`src/rtl/deser_fila_ctrl.sv`:
```
// deser_fila_ctrl
//   Transfer controller between the serial deserializer and the byte queue.
//   Moves completed bytes from the deserializer into the queue with an
//   acknowledge handshake, throttles serial capture while the queue is full,
//   paces consumer reads as single-cycle dequeue pulses, tracks occupancy
//   and cross-checks it against the queue's own length report.
//
// Ports
//   clock      system clock, rising edge
//   reset      synchronous, active-low
//   des_data   deserializer byte
//   des_ready  deserializer byte-ready level (held until acknowledged)
//   des_ack    acknowledge to deserializer
//   des_write  serial capture enable to deserializer (low while full)
//   fifo_len   queue's reported length
//   fifo_data  byte to queue
//   fifo_enq   enqueue pulse to queue
//   fifo_deq   dequeue pulse to queue
//   rd_req     consumer read request level
//   rd_valid   queue output valid for consumer (cycle after fifo_deq)
//   occ        internal occupancy 0..DEPTH
//   full       occ == DEPTH
//   empty      occ == 0
//   drop_cnt   discarded bytes, saturating at 255
//   len_err    sticky: fifo_len disagreed with occ on a quiet bus
//   state      IDLE=0, ACK=1, STALL=2
module deser_fila_ctrl #(
  parameter int unsigned DEPTH        = 8,
  parameter int unsigned LEN_W        = 4,
  parameter bit          DROP_ON_FULL = 1'b0
) (
  input  logic             clock,
  input  logic             reset,
  input  logic [7:0]       des_data,
  input  logic             des_ready,
  output logic             des_ack,
  output logic             des_write,
  input  logic [LEN_W-1:0] fifo_len,
  output logic [7:0]       fifo_data,
  output logic             fifo_enq,
  output logic             fifo_deq,
  input  logic             rd_req,
  output logic             rd_valid,
  output logic [LEN_W-1:0] occ,
  output logic             full,
  output logic             empty,
  output logic [7:0]       drop_cnt,
  output logic             len_err,
  output logic [1:0]       state
);

  localparam logic [LEN_W-1:0] DEPTH_L = LEN_W'(DEPTH);

  typedef enum logic [1:0] {
    IDLE  = 2'd0,
    ACK   = 2'd1,
    STALL = 2'd2
  } state_t;

  state_t           cur_st;
  state_t           nxt_st;
  logic             enq_now;
  logic             deq_now;
  logic             drop_now;
  logic             ack_nxt;
  logic [LEN_W-1:0] occ_next;
  logic             quiet_now;
  logic             quiet_d1;

  assign state = cur_st;

  // Byte transfer FSM. Decisions use the registered full flag, so a dequeue
  // in the same cycle never opens room for an enqueue until the next edge.
  always_comb begin
    nxt_st   = cur_st;
    enq_now  = 1'b0;
    drop_now = 1'b0;
    ack_nxt  = 1'b0;
    unique case (cur_st)
      IDLE: begin
        if (des_ready) begin
          if (!full) begin
            enq_now = 1'b1;
            ack_nxt = 1'b1;
            nxt_st  = ACK;
          end else if (DROP_ON_FULL) begin
            drop_now = 1'b1;
            ack_nxt  = 1'b1;
            nxt_st   = ACK;
          end else begin
            nxt_st = STALL;
          end
        end
      end
      STALL: begin
        if (!full) begin
          enq_now = 1'b1;
          ack_nxt = 1'b1;
          nxt_st  = ACK;
        end
      end
      ACK: begin
        if (des_ready) begin
          ack_nxt = 1'b1;
        end else begin
          nxt_st = IDLE;
        end
      end
      default: nxt_st = IDLE;
    endcase
  end

  // Dequeue pacing: a pulse can only issue when the previous cycle had none.
  assign deq_now = rd_req && !empty && !fifo_deq;

  always_comb begin
    occ_next = occ;
    if (enq_now && !deq_now) begin
      occ_next = occ + LEN_W'(1);
    end else if (!enq_now && deq_now) begin
      occ_next = occ - LEN_W'(1);
    end
  end

  // The queue's length settles one edge after each pulse, so comparison is
  // only meaningful after two pulse-free cycles.
  assign quiet_now = !fifo_enq && !fifo_deq;

  always_ff @(posedge clock) begin
    if (!reset) begin
      cur_st    <= IDLE;
      occ       <= '0;
      full      <= 1'b0;
      empty     <= 1'b1;
      des_write <= 1'b0;
      des_ack   <= 1'b0;
      fifo_enq  <= 1'b0;
      fifo_deq  <= 1'b0;
      rd_valid  <= 1'b0;
      fifo_data <= '0;
      drop_cnt  <= '0;
      quiet_d1  <= 1'b0;
      len_err   <= 1'b0;
    end else begin
      cur_st    <= nxt_st;
      occ       <= occ_next;
      full      <= (occ_next == DEPTH_L);
      empty     <= (occ_next == '0);
      des_write <= (occ_next != DEPTH_L);
      des_ack   <= ack_nxt;
      fifo_enq  <= enq_now;
      fifo_deq  <= deq_now;
      rd_valid  <= fifo_deq;
      if (enq_now) begin
        fifo_data <= des_data;
      end
      if (drop_now && (drop_cnt != '1)) begin
        drop_cnt <= drop_cnt + 8'd1;
      end
      quiet_d1 <= quiet_now;
      if (quiet_now && quiet_d1 && (fifo_len != occ)) begin
        len_err <= 1'b1;
      end
    end
  end

endmodule

```
`config.mk`:
```
export PLATFORM = asap7
export DESIGN_NAME = deser_fila_ctrl
export DESIGN_NICKNAME = d
export VERILOG_FILES = /design/src/rtl/deser_fila_ctrl.sv
export SDC_FILE = /design/constraint.sdc
export NUM_CORES = 1
export LEC_CHECK = 0
export ABC_CLOCK_PERIOD_IN_PS = 490
export BUFFER_PORTS_ARGS = -buffer_cell BUFx2_ASAP7_75t_R
export CORE_MARGIN = 1
export CORE_UTILIZATION = 35
export CORNER = WC
export DETAILED_ROUTE_END_ITERATION = 8
export SKIP_LAST_GASP = 1
export SLEW_MARGIN = 15
export SYNTH_ARGS = -nofsm -noshare
export SYNTH_HDL_FRONTEND = slang
export SYNTH_SLANG_ARGS = --single-unit
```
`constraint.sdc`:
```
# times in ps, capacitances in fF
create_clock -name clock -period 490 [get_ports clock]
set_clock_uncertainty 10 [all_clocks]
set_input_delay 49 -clock clock [delete_from_list [all_inputs] [get_ports clock]]
set_output_delay 49 -clock clock [all_outputs]
set_load 1 [all_outputs]
```
==> results of run 1 <==
area by class of cell:
cell class              instances  area share [%]
multi-input cells              60            34.8
clock buffers                   4            1.51
well taps                      48            7.23
tie cells                       8            1.81
inverters                      25            5.65
flip-flops and latches         23            34.7
repair buffers                 38            14.3
state kept, by name, indices dropped and copies added (netlist names):
| name | count |
|---|---|
| len_err | 1 |
| des_write | 1 |
| occ | 4 |
| fifo_data | 8 |
| fifo_deq | 1 |
| state | 2 |
| rd_valid | 1 |
| quiet_d1 | 1 |
| empty | 1 |
| des_ack | 1 |
| fifo_enq | 1 |
| full | 1 |
final timing paths:
kind	start	to	cells past startpoint
setup / recovery	state[0]$_SDFFE_PN0P_	des_write$_SDFF_PN0_	6
hold / removal	des_data[7]	fifo_data[7]$_SDFFE_PN0P_	2
setup reg to reg	state[0]$_SDFFE_PN0P_	des_write$_SDFF_PN0_	6
hold reg to reg	fifo_enq$_SDFF_PN0_	quiet_d1$_SDFF_PN0_	1
metal layers:
metal / GRT usage (%) / up-vias / wire length, um
M7: 0 / - / 0
M6: 0 / 0 / 0
M5: 1.40 / 0 / 10
M4: 3.75 / 19 / 41
M3: 8.12 / 64 / 110
M2: 8.96 / 502 / 98
M1: - / 430 / -
power groups by stage:
stage               logic, uW  clock network [uW]  registers [uW]
finish                   36.9                18.7            57.1
global route             39.3                20.6            57.8
CTS                      37.3                19.4            57.3
detailed placement       37.2                   0            59.1
global placement         36.9                   0            59.0
floorplan                32.5                   0            57.5
cell families (layout without fill, tap and decap cells):
logic type,count (synthesis),in the layout
and+or+nand+nor,32,32
AOI/OAI and AO/OA,19,19
DFF,23,23
buffers and inverters,46,67
other,1,8
xor gates and xnor gates,9,9
critical path: stages, from the launching register on:
cell and delay, ps:
DFFHQNx1_ASAP7_75t_R 120, NAND2x2_ASAP7_75t_R 30, AOI211x1_ASAP7_75t_R 44, AND3x1_ASAP7_75t_R 54
AO21x2_ASAP7_75t_R 37, XNOR2x1_ASAP7_75t_R 39, OA21x2_ASAP7_75t_R 39
placed cells by master (no fill, tap or decap):
cell type             netlist  routed
OR4x1_ASAP7_75t_R           1       1
XNOR2x1_ASAP7_75t_R         2       2
OAI21x1_ASAP7_75t_R         2       2
NOR2x1_ASAP7_75t_R          2       2
INVx1_ASAP7_75t_R          25      25
NOR3x1_ASAP7_75t_R          1       1
AO21x2_ASAP7_75t_R          1       1
AND3x1_ASAP7_75t_R          6       6
OA21x2_ASAP7_75t_R          3       3
AND2x4_ASAP7_75t_R          1       1
TIELOx1_ASAP7_75t_R         1       8
AO22x1_ASAP7_75t_R          1       1
AO21x1_ASAP7_75t_R          2       2
AND2x2_ASAP7_75t_R         10      10
XNOR2x2_ASAP7_75t_R         7       7
NAND2x2_ASAP7_75t_R         1       1
DFFHQNx1_ASAP7_75t_R       23      23
OA211x2_ASAP7_75t_R         8       8
AOI211x1_ASAP7_75t_R        2       2
BUFx2_ASAP7_75t_R          20      42
NAND2x1_ASAP7_75t_R         8       8
AND4x1_ASAP7_75t_R          2       2
per-stage QoR:
| stage | worst slack (ps) | hold slack [ps] | instance area [um^2] |
|---|---|---|---|
| after floorplan | 105 | 71.2 | 16.5 |
| after global placement | 111 | 83.2 | 19.1 |
| after detailed placement | 103 | 83.5 | 19.1 |
| after CTS | 93.2 | 5.51 | 19.3 |
| after global routing | 79.5 | 1.38 | 19.3 |
| final | 97.1 | 9.07 | 19.3 |
==> impl_results.html, run 1 <==
<table>
<tr><th>Metric</th><th>Value</th></tr>
<tr><th colspan="2">Run status</th></tr>
<tr><td>Result of the run</td><td>finished clean</td></tr>
<tr><th colspan="2">Synth</th></tr>
<tr><td>Syn Area/Cell</td><td>0.124 um^2</td></tr>
<tr><td>Share of flip-flops with an asynchronous set or reset</td><td>0%</td></tr>
<tr><td>Parity-gate share of the synthesized area counting xor and xnor cells</td><td>9.10%</td></tr>
<tr><td>Area share of the leading cell type in the synthesized netlist</td><td>41.4%</td></tr>
<tr><td>Cell types with the highest counts after synthesis</td><td>25 x INVx1_ASAP7_75t_R, 23 x DFFHQNx1_ASAP7_75t_R, 20 x BUFx2_ASAP7_75t_R, 10 x AND2x2_ASAP7_75t_R</td></tr>
<tr><td>Compound-Gate Fraction of Synth Area</td><td>13.8%</td></tr>
<tr><td>Adder and majority gate portion of the synthesized area</td><td>0%</td></tr>
<tr><td>Mapped Cells</td><td>130</td></tr>
<tr><td>Number of synthesized register bits</td><td>23</td></tr>
<tr><td>Sequential area share after synthesis</td><td>41.4%</td></tr>
<tr><td>Cell types occupying the most area after synthesis</td><td>DFFHQNx1_ASAP7_75t_R 41%, BUFx2_ASAP7_75t_R 9.0%, XNOR2x2_ASAP7_75t_R 6.9%</td></tr>
<tr><td>Post-synthesis simple-gate area fraction</td><td>18.7%</td></tr>
<tr><td>Count of synthesis-stage warnings from yosys</td><td>1</td></tr>
<tr><td>Post-Synthesis Cell Area</td><td>16.2 um^2</td></tr>
<tr><td>Synth area leader</td><td>DFFHQNx1_ASAP7_75t_R</td></tr>
<tr><td>Main combinational cell family by area after synthesis</td><td>simple AND/OR/NAND/NOR gates</td></tr>
<tr><td>Most frequent cell after synthesis</td><td>INVx1_ASAP7_75t_R</td></tr>
<tr><td>Dominant register cell in the synthesized netlist</td><td>DFFHQNx1_ASAP7_75t_R</td></tr>
<tr><td>Number of distinct library cells after synthesis</td><td>23</td></tr>
<tr><th colspan="2">GRT</th></tr>
<tr><td>Pin count of the biggest net entering global routing</td><td>21</td></tr>
<tr><td>Final global-route overflow total</td><td>0</td></tr>
<tr><td>First-pass GRT wire length</td><td>449 um</td></tr>
<tr><td>Vias in the first global route</td><td>1025</td></tr>
<tr><td>GRT Total Usage</td><td>4.51%</td></tr>
<tr><th colspan="2">Power and ir drop</th></tr>
<tr><td>Internal power contribution</td><td>79.8 uW</td></tr>
<tr><td>Leakage power summed over all cells</td><td>0.222 uW</td></tr>
<tr><td>Power per unit of standard cell area</td><td>5820 nW/um^2</td></tr>
<tr><td>Proportion of power drawn by flip-flops and latches</td><td>50.7%</td></tr>
<tr><td>Switching share of power</td><td>29.0%</td></tr>
<tr><td>Peak ir drop on the vdd network</td><td>1320 uV</td></tr>
<tr><td>Power spent charging and discharging nets</td><td>32.7 uW</td></tr>
<tr><td>Clock network fraction of total power</td><td>16.6%</td></tr>
<tr><td>Combinational share of power</td><td>32.7%</td></tr>
<tr><td>Total power after layout</td><td>113 uW</td></tr>
<tr><th colspan="2">Clocking</th></tr>
<tr><td>H-tree depth reported by CTS</td><td>1</td></tr>
<tr><td>Resized Gates After CTS</td><td>0</td></tr>
<tr><td>CTS hold repair buffers</td><td>0</td></tr>
<tr><td>Cts bufs inserted</td><td>3</td></tr>
<tr><td>CTS sink cnt</td><td>23</td></tr>
<tr><td>Later-pin clock latency in the skew report</td><td>70 ps</td></tr>
<tr><td>Clock buffer depth</td><td>2</td></tr>
<tr><td>Clk Tree Root Cell</td><td>BUFx2_ASAP7_75t_R</td></tr>
<tr><td>TritonCTS clock tree</td><td>done</td></tr>
<tr><td>Post-CTS setup buffer count</td><td>0</td></tr>
<tr><td>Clock-pin slew of the registers on the worst-case setup and hold paths</td><td>56 ps</td></tr>
<tr><th colspan="2">Finish</th></tr>
<tr><td>Footprint of the multi-input gates</td><td>6.74 um^2</td></tr>
<tr><td>Area taken by flip-flops and latches</td><td>6.71 um^2</td></tr>
<tr><td>Fill cell instance count of the final layout</td><td>251</td></tr>
<tr><td>Ratio of cells with drive above 1 in the final layout</td><td>46.2%</td></tr>
<tr><td>Layout Area Growth over Synthesis</td><td>19.5%</td></tr>
<tr><td>Fin cells</td><td>206</td></tr>
<tr><td>Number of inserted diodes</td><td>0</td></tr>
<tr><td>Number of nets in the finished design</td><td>175</td></tr>
<tr><td>Post-layout utilization of the core</td><td>44.2%</td></tr>
<tr><th colspan="2">Worst setup path</th></tr>
<tr><td>Arrival time at the worst endpoint</td><td>434 ps</td></tr>
<tr><td>Crit path kind</td><td>flop to flop</td></tr>
<tr><td>Max Fanout on Critical Path</td><td>5</td></tr>
<tr><td>CP startpoint kind</td><td>flop</td></tr>
<tr><td>Reg-to-reg setup timing slack</td><td>97 ps</td></tr>
<tr><td>Worst path required time</td><td>531 ps</td></tr>
<tr><td>Endpoint kind of the worst setup timing path</td><td>flop</td></tr>
<tr><th colspan="2">Drt</th></tr>
<tr><td>Vias post-DR</td><td>1015</td></tr>
<tr><td>Routed WL per cell</td><td>1.26 um</td></tr>
<tr><td>First-iteration detailed-routing DRC count</td><td>13</td></tr>
<tr><td>Drt total wl</td><td>260 um</td></tr>
<tr><td>Detailed-route DRC error count</td><td>0</td></tr>
<tr><td>1st-pass router iterations</td><td>2</td></tr>
<tr><td>Vias per cell</td><td>4.93</td></tr>
<tr><td>Detail Route Antenna Nets</td><td>0</td></tr>
<tr><th colspan="2">STA</th></tr>
<tr><td>Fin. max-slew vios</td><td>0</td></tr>
<tr><td>RSZ-0062 raised after global routing</td><td>false</td></tr>
<tr><td>Least-Margin Pin Slew</td><td>102 ps</td></tr>
<tr><td>Period utilization</td><td>80.2%</td></tr>
<tr><td>Hold violation count in the final report</td><td>0</td></tr>
<tr><td>Peak Freq</td><td>2.55 GHz</td></tr>
<tr><td>Post-route minimum period</td><td>393 ps</td></tr>
<tr><td>Setup TNS Final</td><td>0 ps</td></tr>
<tr><td>Tightest slew margin relative to the limit</td><td>68.0%</td></tr>
<tr><td>Number of endpoints failing setup at the final stage</td><td>0</td></tr>
<tr><th colspan="2">Place</th></tr>
<tr><td>Number of buffer cells added on primary ports</td><td>37</td></tr>
<tr><td>Final GP Congestion</td><td>0.505</td></tr>
<tr><td>Cells after DPL</td><td>202</td></tr>
<tr><td>Dpl hpwl</td><td>217 um</td></tr>
<tr><th colspan="2">Floorplanning</th></tr>
<tr><td>DIE AREA</td><td>77.4 um^2</td></tr>
<tr><td>Count of pins on the block boundary</td><td>46</td></tr>
<tr><td>CORE AREA</td><td>43.7 um^2</td></tr>
<tr><td>Die span in x</td><td>8.80 um</td></tr>
<tr><td>Initial cell density of the core</td><td>37.0%</td></tr>
<tr><td>Row count</td><td>24</td></tr>
<tr><td>Die Y-Extent</td><td>8.80 um</td></tr>
<tr><th colspan="2">Min path</th></tr>
<tr><td>Hold crit path type</td><td>input pin to flop</td></tr>
<tr><th colspan="2">Job</th></tr>
<tr><td>Number of max-cap violations</td><td>0</td></tr>
</table>
Power figures use the tool's default switching activity.
==> run 2, diff against run 1 <==
--- a/config.mk
+++ b/config.mk
@@ -5,7 +5,7 @@
 export SDC_FILE = /design/constraint.sdc
 export NUM_CORES = 1
 export LEC_CHECK = 0
-export ABC_CLOCK_PERIOD_IN_PS = 490
+export ABC_CLOCK_PERIOD_IN_PS = 390
 export BUFFER_PORTS_ARGS = -buffer_cell BUFx2_ASAP7_75t_R
 export CORE_MARGIN = 1
 export CORE_UTILIZATION = 35
==> constraint.sdc (replaced) <==
# times in ps, capacitances in fF
create_clock -name clock -period 390 [get_ports clock]
set_clock_uncertainty 10 [all_clocks]
set_input_delay 39 -clock clock [delete_from_list [all_inputs] [get_ports clock]]
set_output_delay 39 -clock clock [all_outputs]
set_load 1 [all_outputs]
==> impl_results.html, run 2 (same netlist as run 1, synthesis figures left out) <==
<table>
<tr><th>Metric</th><th>Value</th></tr>
<tr><th colspan="2">Floorplanning</th></tr>
<tr><td>Count of pins on the block boundary</td><td>46 (unchanged)</td></tr>
<tr><td>Die span in x</td><td>8.80 um (unchanged)</td></tr>
<tr><td>Row count</td><td>24 (unchanged)</td></tr>
<tr><td>Die Y-Extent</td><td>8.80 um (unchanged)</td></tr>
<tr><td>DIE AREA</td><td>77.4 um^2 (unchanged)</td></tr>
<tr><td>Initial cell density of the core</td><td>37.0% (unchanged)</td></tr>
<tr><td>CORE AREA</td><td>43.7 um^2 (unchanged)</td></tr>
<tr><th colspan="2">STA</th></tr>
<tr><td>Number of endpoints failing setup at the final stage</td><td>0 (unchanged)</td></tr>
<tr><td>Period utilization</td><td>94.3% (+14 points)</td></tr>
<tr><td>Fin. max-slew vios</td><td>0 (unchanged)</td></tr>
<tr><td>Tightest slew margin relative to the limit</td><td>67.7% (-0.28 points)</td></tr>
<tr><td>Setup TNS Final</td><td>0 ps (unchanged)</td></tr>
<tr><td>Peak Freq</td><td>2.72 GHz (+6.8%)</td></tr>
<tr><td>Hold violation count in the final report</td><td>0 (unchanged)</td></tr>
<tr><td>RSZ-0062 raised after global routing</td><td>false</td></tr>
<tr><td>Post-route minimum period</td><td>368 ps (-24.9 ps)</td></tr>
<tr><td>Least-Margin Pin Slew</td><td>103 ps (+0.888 ps)</td></tr>
<tr><th colspan="2">Worst setup path</th></tr>
<tr><td>Buffering stage count on the worst path with inverters included</td><td>0 (unchanged)</td></tr>
<tr><td>CP startpoint kind</td><td>flop</td></tr>
<tr><td>Number of stages on the worst setup path</td><td>6 (unchanged)</td></tr>
<tr><td>Endpoint kind of the worst setup timing path</td><td>flop</td></tr>
<tr><td>Crit path kind</td><td>flop to flop</td></tr>
<tr><td>Delay contributed by the slowest stage of the critical path</td><td>110 ps (-10 ps)</td></tr>
<tr><td>Worst path required time</td><td>430 ps (-101 ps)</td></tr>
<tr><td>Crit-path slowest cell</td><td>DFFHQNx1_ASAP7_75t_R</td></tr>
<tr><td>Cell depth of the worst flop-to-flop path</td><td>6 (unchanged)</td></tr>
<tr><td>Crit path max-delay family</td><td>compound AO/OA/AOI/OAI gates</td></tr>
<tr><td>Cell breakdown of the critical path</td><td>NAND2x2 &gt; AO21x1 &gt; AND2x4 &gt; AO21x2 &gt; XNOR2x1 &gt; OA21x2</td></tr>
<tr><td>Max Fanout on Critical Path</td><td>5 (unchanged)</td></tr>
<tr><td>Arrival time at the worst endpoint</td><td>408 ps (-26 ps)</td></tr>
<tr><th colspan="2">Power and ir drop</th></tr>
<tr><td>Leakage power summed over all cells</td><td>0.237 uW (+7.2%)</td></tr>
<tr><td>Total power after layout</td><td>151 uW (+34%)</td></tr>
<tr><td>Peak ir drop on the vdd network</td><td>2100 uV (+59%)</td></tr>
<tr><td>Power per unit of standard cell area</td><td>7400 nW/um^2 (+27%)</td></tr>
<tr><th colspan="2">Finish</th></tr>
<tr><td>Ratio of cells with drive above 1 in the final layout</td><td>50.0% (+3.8 points)</td></tr>
<tr><td>Number of nets in the finished design</td><td>187 (+6.9%)</td></tr>
<tr><td>Commonest non-fill, non-tap cells in the layout</td><td>53 x BUFx2_ASAP7_75t_R, 25 x INVx1_ASAP7_75t_R, 23 x DFFHQNx1_ASAP7_75t_R</td></tr>
<tr><td>Area taken by flip-flops and latches</td><td>6.71 um^2 (unchanged)</td></tr>
<tr><td>Flip-flop count of the largest register after layout</td><td>8 (unchanged)</td></tr>
<tr><td>Largest register by flop count</td><td>fifo_data</td></tr>
<tr><td>Post-layout utilization of the core</td><td>46.5% (+2.3 points)</td></tr>
<tr><td>Most common cell after layout, fill and taps aside</td><td>BUFx2_ASAP7_75t_R</td></tr>
<tr><td>Number of inserted diodes</td><td>0 (unchanged)</td></tr>
<tr><td>Fill cell instance count of the final layout</td><td>236 (-6.0%)</td></tr>
<tr><td>Footprint of the multi-input gates</td><td>6.74 um^2 (unchanged)</td></tr>
<tr><td>Layout Area Growth over Synthesis</td><td>25.8%</td></tr>
<tr><th colspan="2">Job</th></tr>
<tr><td>Number of max-cap violations</td><td>0 (unchanged)</td></tr>
<tr><th colspan="2">GRT</th></tr>
<tr><td>First-pass GRT wire length</td><td>466 um (+3.8%)</td></tr>
<tr><td>GRT Total Usage</td><td>4.66% (+0.15 points)</td></tr>
<tr><td>Final global-route overflow total</td><td>0 (unchanged)</td></tr>
<tr><td>Vias in the first global route</td><td>1078 (+5.2%)</td></tr>
<tr><td>Pin count of the biggest net entering global routing</td><td>21 (unchanged)</td></tr>
<tr><th colspan="2">Drt</th></tr>
<tr><td>Length of routed wiring on M2</td><td>106 um (+8.2%)</td></tr>
<tr><td>Detailed-route DRC error count</td><td>0 (unchanged)</td></tr>
<tr><td>1st-pass router iterations</td><td>2 (unchanged)</td></tr>
<tr><td>Vias per cell</td><td>4.75 (-3.5%)</td></tr>
<tr><td>Vias post-DR</td><td>1036 (+2.1%)</td></tr>
<tr><td>Top layer reached by signal wires</td><td>M5</td></tr>
<tr><td>Routed WL per cell</td><td>1.25 um (-0.78%)</td></tr>
<tr><td>First-iteration detailed-routing DRC count</td><td>15 (+2)</td></tr>
<tr><td>M3 WL post-DR</td><td>123 um (+12%)</td></tr>
<tr><td>Detail Route Antenna Nets</td><td>0 (unchanged)</td></tr>
<tr><td>Drt total wl</td><td>273 um (+5.0%)</td></tr>
<tr><td>Detail Route M4 WL</td><td>31 um (-24%)</td></tr>
<tr><th colspan="2">Clocking</th></tr>
<tr><td>Clk Tree Root Cell</td><td>BUFx2_ASAP7_75t_R</td></tr>
<tr><td>Clock buffer depth</td><td>2 (unchanged)</td></tr>
<tr><td>H-tree depth reported by CTS</td><td>1 (unchanged)</td></tr>
<tr><td>CTS sink cnt</td><td>23 (unchanged)</td></tr>
<tr><td>Clock-pin slew of the registers on the worst-case setup and hold paths</td><td>61 ps (+5 ps)</td></tr>
<tr><td>TritonCTS clock tree</td><td>done</td></tr>
<tr><td>Resized Gates After CTS</td><td>0 (unchanged)</td></tr>
<tr><td>Later-pin clock latency in the skew report</td><td>72 ps (+2 ps)</td></tr>
<tr><td>Cts bufs inserted</td><td>3 (unchanged)</td></tr>
<tr><th colspan="2">Place</th></tr>
<tr><td>Number of buffer cells added on primary ports</td><td>37 (unchanged)</td></tr>
<tr><td>Final GP Congestion</td><td>0.505 (about the same)</td></tr>
<tr><td>Dpl hpwl</td><td>226 um (+4.3%)</td></tr>
<tr><th colspan="2">Min path</th></tr>
<tr><td>Hold crit path type</td><td>input pin to flop</td></tr>
<tr><td>Number of instances on the worst hold path</td><td>2 (unchanged)</td></tr>
<tr><th colspan="2">Run status</th></tr>
<tr><td>Result of the run</td><td>finished clean</td></tr>
</table>
[run 2: cell types whose count changed in the layout (fill, tap and decap cells not counted)]
cell,previous run,this run
BUFx10_ASAP7_75t_R,0,1
BUFx2_ASAP7_75t_R,42,53
[run 2: through the flow]
step,hold slack [ps],setup slack (ps),area [um^2],instances
final,4.62,22.0,20.4,218
after global routing,4.17,9.96,20.4,218
after CTS,5.94,9.32,20.2,216
after detailed placement,83.6,22.0,19.2,204
after global placement,81.8,26.5,19.2,204
after floorplan,61.2,5.16,16.5,137
[run 2: path summary, 6_finish.rpt]
path	from	to	slack [ps]
max	full$_SDFF_PN0_	des_write$_SDFF_PN0_	22
min	reset	empty$_SDFF_PN1_	5
max reg2reg	full$_SDFF_PN0_	des_write$_SDFF_PN0_	22
min reg2reg	fifo_enq$_SDFF_PN0_	quiet_d1$_SDFF_PN0_	82
[run 2: timing repair]
item,4_1_cts,5_1_grt
hold endpoints to repair,8,0
setup endpoints to repair,0,2
hold buffers,8,0
setup buffers,0,2
[run 2: area by class of cell]
cell class	instances	share of cell area [%]
Tie cell	8	1.72
Sequential cell	23	33.0
Inverter	25	5.37
Multi-Input combinational cell	60	33.1
Timing Repair Buffer	50	17.9
Clock buffer	4	2.08
Tap cell	48	6.88
[run 2: power breakdown]
group          internal [uW]  switching [uW]  total [uW]
sequential              65.1            6.25        71.4
combinational           28.6            20.0        48.7
clock                   14.6            15.9        30.6
[run 2: routing by layer]
metal  track usage, %  vias up
M1                  -      453
M2               9.17      512
M3               9.07       53
M4               3.43       18
M5               1.07        0
M6                  0        0
M7                  0        -
[run 2: worst register-to-register path, stage by stage, from the launching register on]
cell,delay (ps)
DFFHQNx1_ASAP7_75t_R,110
NAND2x2_ASAP7_75t_R,37
AO21x1_ASAP7_75t_R,38
AND2x4_ASAP7_75t_R,35
AO21x2_ASAP7_75t_R,39
XNOR2x1_ASAP7_75t_R,39
OA21x2_ASAP7_75t_R,39
==> run 3, diff against run 2 <==
--- a/config.mk
+++ b/config.mk
@@ -11,6 +11,7 @@
 export CORE_UTILIZATION = 35
 export CORNER = WC
 export DETAILED_ROUTE_END_ITERATION = 8
+export REMOVE_ABC_BUFFERS = 1
 export SKIP_LAST_GASP = 1
 export SLEW_MARGIN = 15
 export SYNTH_ARGS = -nofsm -noshare
==> impl_results.html, run 3 (same netlist as run 1, synthesis figures left out) <==
<table>
<tr><th>Metric</th><th>Value</th></tr>
<tr><th colspan="2">Clocking</th></tr>
<tr><td>Cts bufs inserted</td><td>3 (unchanged)</td></tr>
<tr><td>TritonCTS clock tree</td><td>done</td></tr>
<tr><td>H-tree depth reported by CTS</td><td>1 (unchanged)</td></tr>
<tr><td>Clock buffer depth</td><td>2 (unchanged)</td></tr>
<tr><td>Clock-pin slew of the registers on the worst-case setup and hold paths</td><td>60 ps (about the same)</td></tr>
<tr><td>Later-pin clock latency in the skew report</td><td>71 ps (about the same)</td></tr>
<tr><td>Clk Tree Root Cell</td><td>BUFx2_ASAP7_75t_R</td></tr>
<tr><td>CTS sink cnt</td><td>23 (unchanged)</td></tr>
<tr><th colspan="2">STA</th></tr>
<tr><td>Peak Freq</td><td>2.66 GHz (-2.0%)</td></tr>
<tr><td>Hold violation count in the final report</td><td>0 (unchanged)</td></tr>
<tr><td>Number of endpoints failing setup at the final stage</td><td>0 (unchanged)</td></tr>
<tr><td>Crit path setup slack, layout</td><td>14.4 ps (-7.68 ps)</td></tr>
<tr><td>Setup TNS Final</td><td>0 ps (unchanged)</td></tr>
<tr><td>Post-route minimum period</td><td>376 ps (+7.68 ps)</td></tr>
<tr><td>Tightest slew margin relative to the limit</td><td>67.4% (-0.33 points)</td></tr>
<tr><td>Fin. max-slew vios</td><td>0 (unchanged)</td></tr>
<tr><td>Period utilization</td><td>96.3% (+2.0 points)</td></tr>
<tr><td>Least-Margin Pin Slew</td><td>104 ps (+1.07 ps)</td></tr>
<tr><td>Worst Hold Margin</td><td>2.05 ps (-2.57 ps)</td></tr>
<tr><th colspan="2">Job</th></tr>
<tr><td>Number of max-cap violations</td><td>0 (unchanged)</td></tr>
<tr><th colspan="2">Place</th></tr>
<tr><td>Number of buffer cells added on primary ports</td><td>37 (unchanged)</td></tr>
<tr><td>Placement-stage worst setup slack</td><td>18.6 ps (-3.40 ps)</td></tr>
<tr><td>Final GP Congestion</td><td>0.508 (+0.71%)</td></tr>
<tr><td>Dpl hpwl</td><td>226 um (-0.18%)</td></tr>
<tr><td>Cells after DPL</td><td>204 (unchanged)</td></tr>
<tr><th colspan="2">Power and ir drop</th></tr>
<tr><td>Combinational share of power</td><td>32.6% (+0.3 points)</td></tr>
<tr><td>Internal power contribution</td><td>109 uW (+0.41%)</td></tr>
<tr><td>Peak ir drop on the vdd network</td><td>1520 uV (-28%)</td></tr>
<tr><td>Power per unit of standard cell area</td><td>7450 nW/um^2 (+0.65%)</td></tr>
<tr><td>Proportion of power drawn by flip-flops and latches</td><td>47.0% (-0.4 points)</td></tr>
<tr><td>Switching share of power</td><td>28.4% (+0.43 points)</td></tr>
<tr><td>Leakage power summed over all cells</td><td>0.239 uW (+0.46%)</td></tr>
<tr><td>Clock network fraction of total power</td><td>20.4% (about the same)</td></tr>
<tr><td>Power spent charging and discharging nets</td><td>43.2 uW (+2.5%)</td></tr>
<tr><th colspan="2">Finish</th></tr>
<tr><td>Commonest non-fill, non-tap cells in the layout</td><td>54 x BUFx2_ASAP7_75t_R, 25 x INVx1_ASAP7_75t_R, 23 x DFFHQNx1_ASAP7_75t_R</td></tr>
<tr><td>Number of nets in the finished design</td><td>188 (+0.53%)</td></tr>
<tr><td>Ratio of cells with drive above 1 in the final layout</td><td>50.3% (+0.29 points)</td></tr>
<tr><td>Post-layout utilization of the core</td><td>46.7% (+0.17 points)</td></tr>
<tr><td>Layout Area Growth over Synthesis</td><td>26.2%</td></tr>
<tr><td>Number of inserted diodes</td><td>0 (unchanged)</td></tr>
<tr><td>Most common cell after layout, fill and taps aside</td><td>BUFx2_ASAP7_75t_R</td></tr>
<tr><td>Fin cells</td><td>219 (+0.46%)</td></tr>
<tr><td>Largest register by flop count</td><td>fifo_data</td></tr>
<tr><td>Flip-flop count of the largest register after layout</td><td>8 (unchanged)</td></tr>
<tr><th colspan="2">Drt</th></tr>
<tr><td>1st-pass router iterations</td><td>3 (+1)</td></tr>
<tr><td>Routed WL per cell</td><td>1.31 um (+4.6%)</td></tr>
<tr><td>First-iteration detailed-routing DRC count</td><td>7 (-8)</td></tr>
<tr><td>Vias post-DR</td><td>1068 (+3.1%)</td></tr>
<tr><td>Drt total wl</td><td>287 um (+5.1%)</td></tr>
<tr><td>Vias per cell</td><td>4.88 (+2.6%)</td></tr>
<tr><td>Detail Route Antenna Nets</td><td>0 (unchanged)</td></tr>
<tr><td>Detailed-route DRC error count</td><td>0 (unchanged)</td></tr>
<tr><th colspan="2">Worst setup path</th></tr>
<tr><td>Delay contributed by the slowest stage of the critical path</td><td>104 ps (-6 ps)</td></tr>
<tr><td>Cell breakdown of the critical path</td><td>NAND2x2 &gt; AOI211x1 &gt; AND3x1 &gt; AO21x2 &gt; XNOR2x1 &gt; OA21x2</td></tr>
<tr><td>CP startpoint kind</td><td>flop</td></tr>
<tr><td>Cell depth of the worst flop-to-flop path</td><td>6 (unchanged)</td></tr>
<tr><td>End of the critical path</td><td>des_write$_SDFF_PN0_</td></tr>
<tr><td>Number of stages on the worst setup path</td><td>6 (unchanged)</td></tr>
<tr><td>Arrival time at the worst endpoint</td><td>418 ps (+10 ps)</td></tr>
<tr><td>Startpoint of the most critical setup path</td><td>state[0]$_SDFFE_PN0P_</td></tr>
<tr><td>Crit path kind</td><td>flop to flop</td></tr>
<tr><td>Beginning of the worst register-to-register path</td><td>state[0]$_SDFFE_PN0P_</td></tr>
<tr><td>Buffering stage count on the worst path with inverters included</td><td>0 (unchanged)</td></tr>
<tr><td>Endpoint kind of the worst setup timing path</td><td>flop</td></tr>
<tr><td>Max Fanout on Critical Path</td><td>4 (-1)</td></tr>
<tr><td>Worst path required time</td><td>433 ps (+3 ps)</td></tr>
<tr><td>Crit-path slowest cell</td><td>DFFHQNx1_ASAP7_75t_R</td></tr>
<tr><td>Crit path max-delay family</td><td>compound AO/OA/AOI/OAI gates</td></tr>
<tr><td>Worst reg2reg path endpoint</td><td>des_write$_SDFF_PN0_</td></tr>
<tr><td>Reg-to-reg setup timing slack</td><td>14 ps (-8 ps)</td></tr>
<tr><th colspan="2">GRT</th></tr>
<tr><td>Pin count of the biggest net entering global routing</td><td>21 (unchanged)</td></tr>
<tr><td>GRT Total Usage</td><td>4.66% (+0.0048 points)</td></tr>
<tr><td>Vias in the first global route</td><td>1114 (+3.3%)</td></tr>
<tr><td>First-pass GRT wire length</td><td>464 um (-0.43%)</td></tr>
<tr><td>Final global-route overflow total</td><td>0 (unchanged)</td></tr>
<tr><th colspan="2">Floorplanning</th></tr>
<tr><td>DIE AREA</td><td>77.4 um^2 (unchanged)</td></tr>
<tr><td>Die span in x</td><td>8.80 um (unchanged)</td></tr>
<tr><td>Row count</td><td>24 (unchanged)</td></tr>
<tr><td>Die Y-Extent</td><td>8.80 um (unchanged)</td></tr>
<tr><td>Initial cell density of the core</td><td>37.0% (unchanged)</td></tr>
<tr><td>CORE AREA</td><td>43.7 um^2 (unchanged)</td></tr>
<tr><td>Count of pins on the block boundary</td><td>46 (unchanged)</td></tr>
<tr><th colspan="2">Run status</th></tr>
<tr><td>Result of the run</td><td>finished clean</td></tr>
<tr><th colspan="2">Min path</th></tr>
<tr><td>Hold crit path type</td><td>input pin to flop</td></tr>
</table>
-- run 3: cell types whose count changed in the layout (fill, tap and decap cells not counted), sizes merged --
cell  previous run  this run
BUF             54        55
-- run 3: how the worst min path moves through the flow --
stage / slack (ps) / from / endpoint / cells past startpoint
2_1_floorplan: 20 / reset / empty$_SDFF_PN1_ / 1
4_1_cts: 3 / reset / empty$_SDFF_PN1_ / 2
3_5_place_dp: 83 / fifo_enq$_SDFF_PN0_ / quiet_d1$_SDFF_PN0_ / 1
6_report: 2 / reset / empty$_SDFF_PN1_ / 2
3_3_place_gp: 82 / fifo_enq$_SDFF_PN0_ / quiet_d1$_SDFF_PN0_ / 1
5_1_grt: 4 / reset / empty$_SDFF_PN1_ / 2
-- run 3: timing repair --
action,in CTS,in global routing
endpoints found under the setup margin,0,2
hold endpoints to repair,8,0
setup buffers,0,3
gates resized for setup,0,0
hold buffers,8,0
-- run 3: area by class of cell --
class                   count  area, um^2
multi-input cells          60        6.74
fillers                   249        23.3
clock buffers               4       0.423
inverters                  25        1.09
repair buffers             51        3.72
tie cells                   8       0.350
well taps                  48        1.40
flip-flops and latches     23        6.71
-- run 3: worst register-to-register path, stage delays in order, from the launching register on --
cell                  delay [ps]
DFFHQNx1_ASAP7_75t_R         104
NAND2x2_ASAP7_75t_R           26
AOI211x1_ASAP7_75t_R          44
AND3x1_ASAP7_75t_R            56
AO21x2_ASAP7_75t_R            38
XNOR2x1_ASAP7_75t_R           40
OA21x2_ASAP7_75t_R            40
-- run 3: per-layer routing --
layer	global-route usage [%]	share of wire, %	wire length (um)
M6	0	0	0
M3	8.33	42	120
M7	0	0	0
M2	9.70	40	114
M5	2.30	5.9	17
M4	2.68	12	34
-- run 3: power groups by stage --
stage / Clock (uW) / Combinational, uW / Sequential (uW)
2_1_floorplan: 0 / 34.8 / 73.3
3_3_place_gp: 0 / 47.1 / 73.7
3_5_place_dp: 0 / 47.6 / 73.9
4_1_cts: 32.3 / 49.0 / 71.6
5_1_grt: 33.7 / 52.5 / 72.1
6_report: 31.1 / 49.7 / 71.5
-- run 3: through the flow --
stage / power (uW) / instance area, um^2
2_1_floorplan: 108 / 14.9
3_5_place_dp: 122 / 19.2
6_report: 152 / 20.4
4_1_cts: 153 / 20.2
3_3_place_gp: 121 / 19.2
5_1_grt: 158 / 20.4
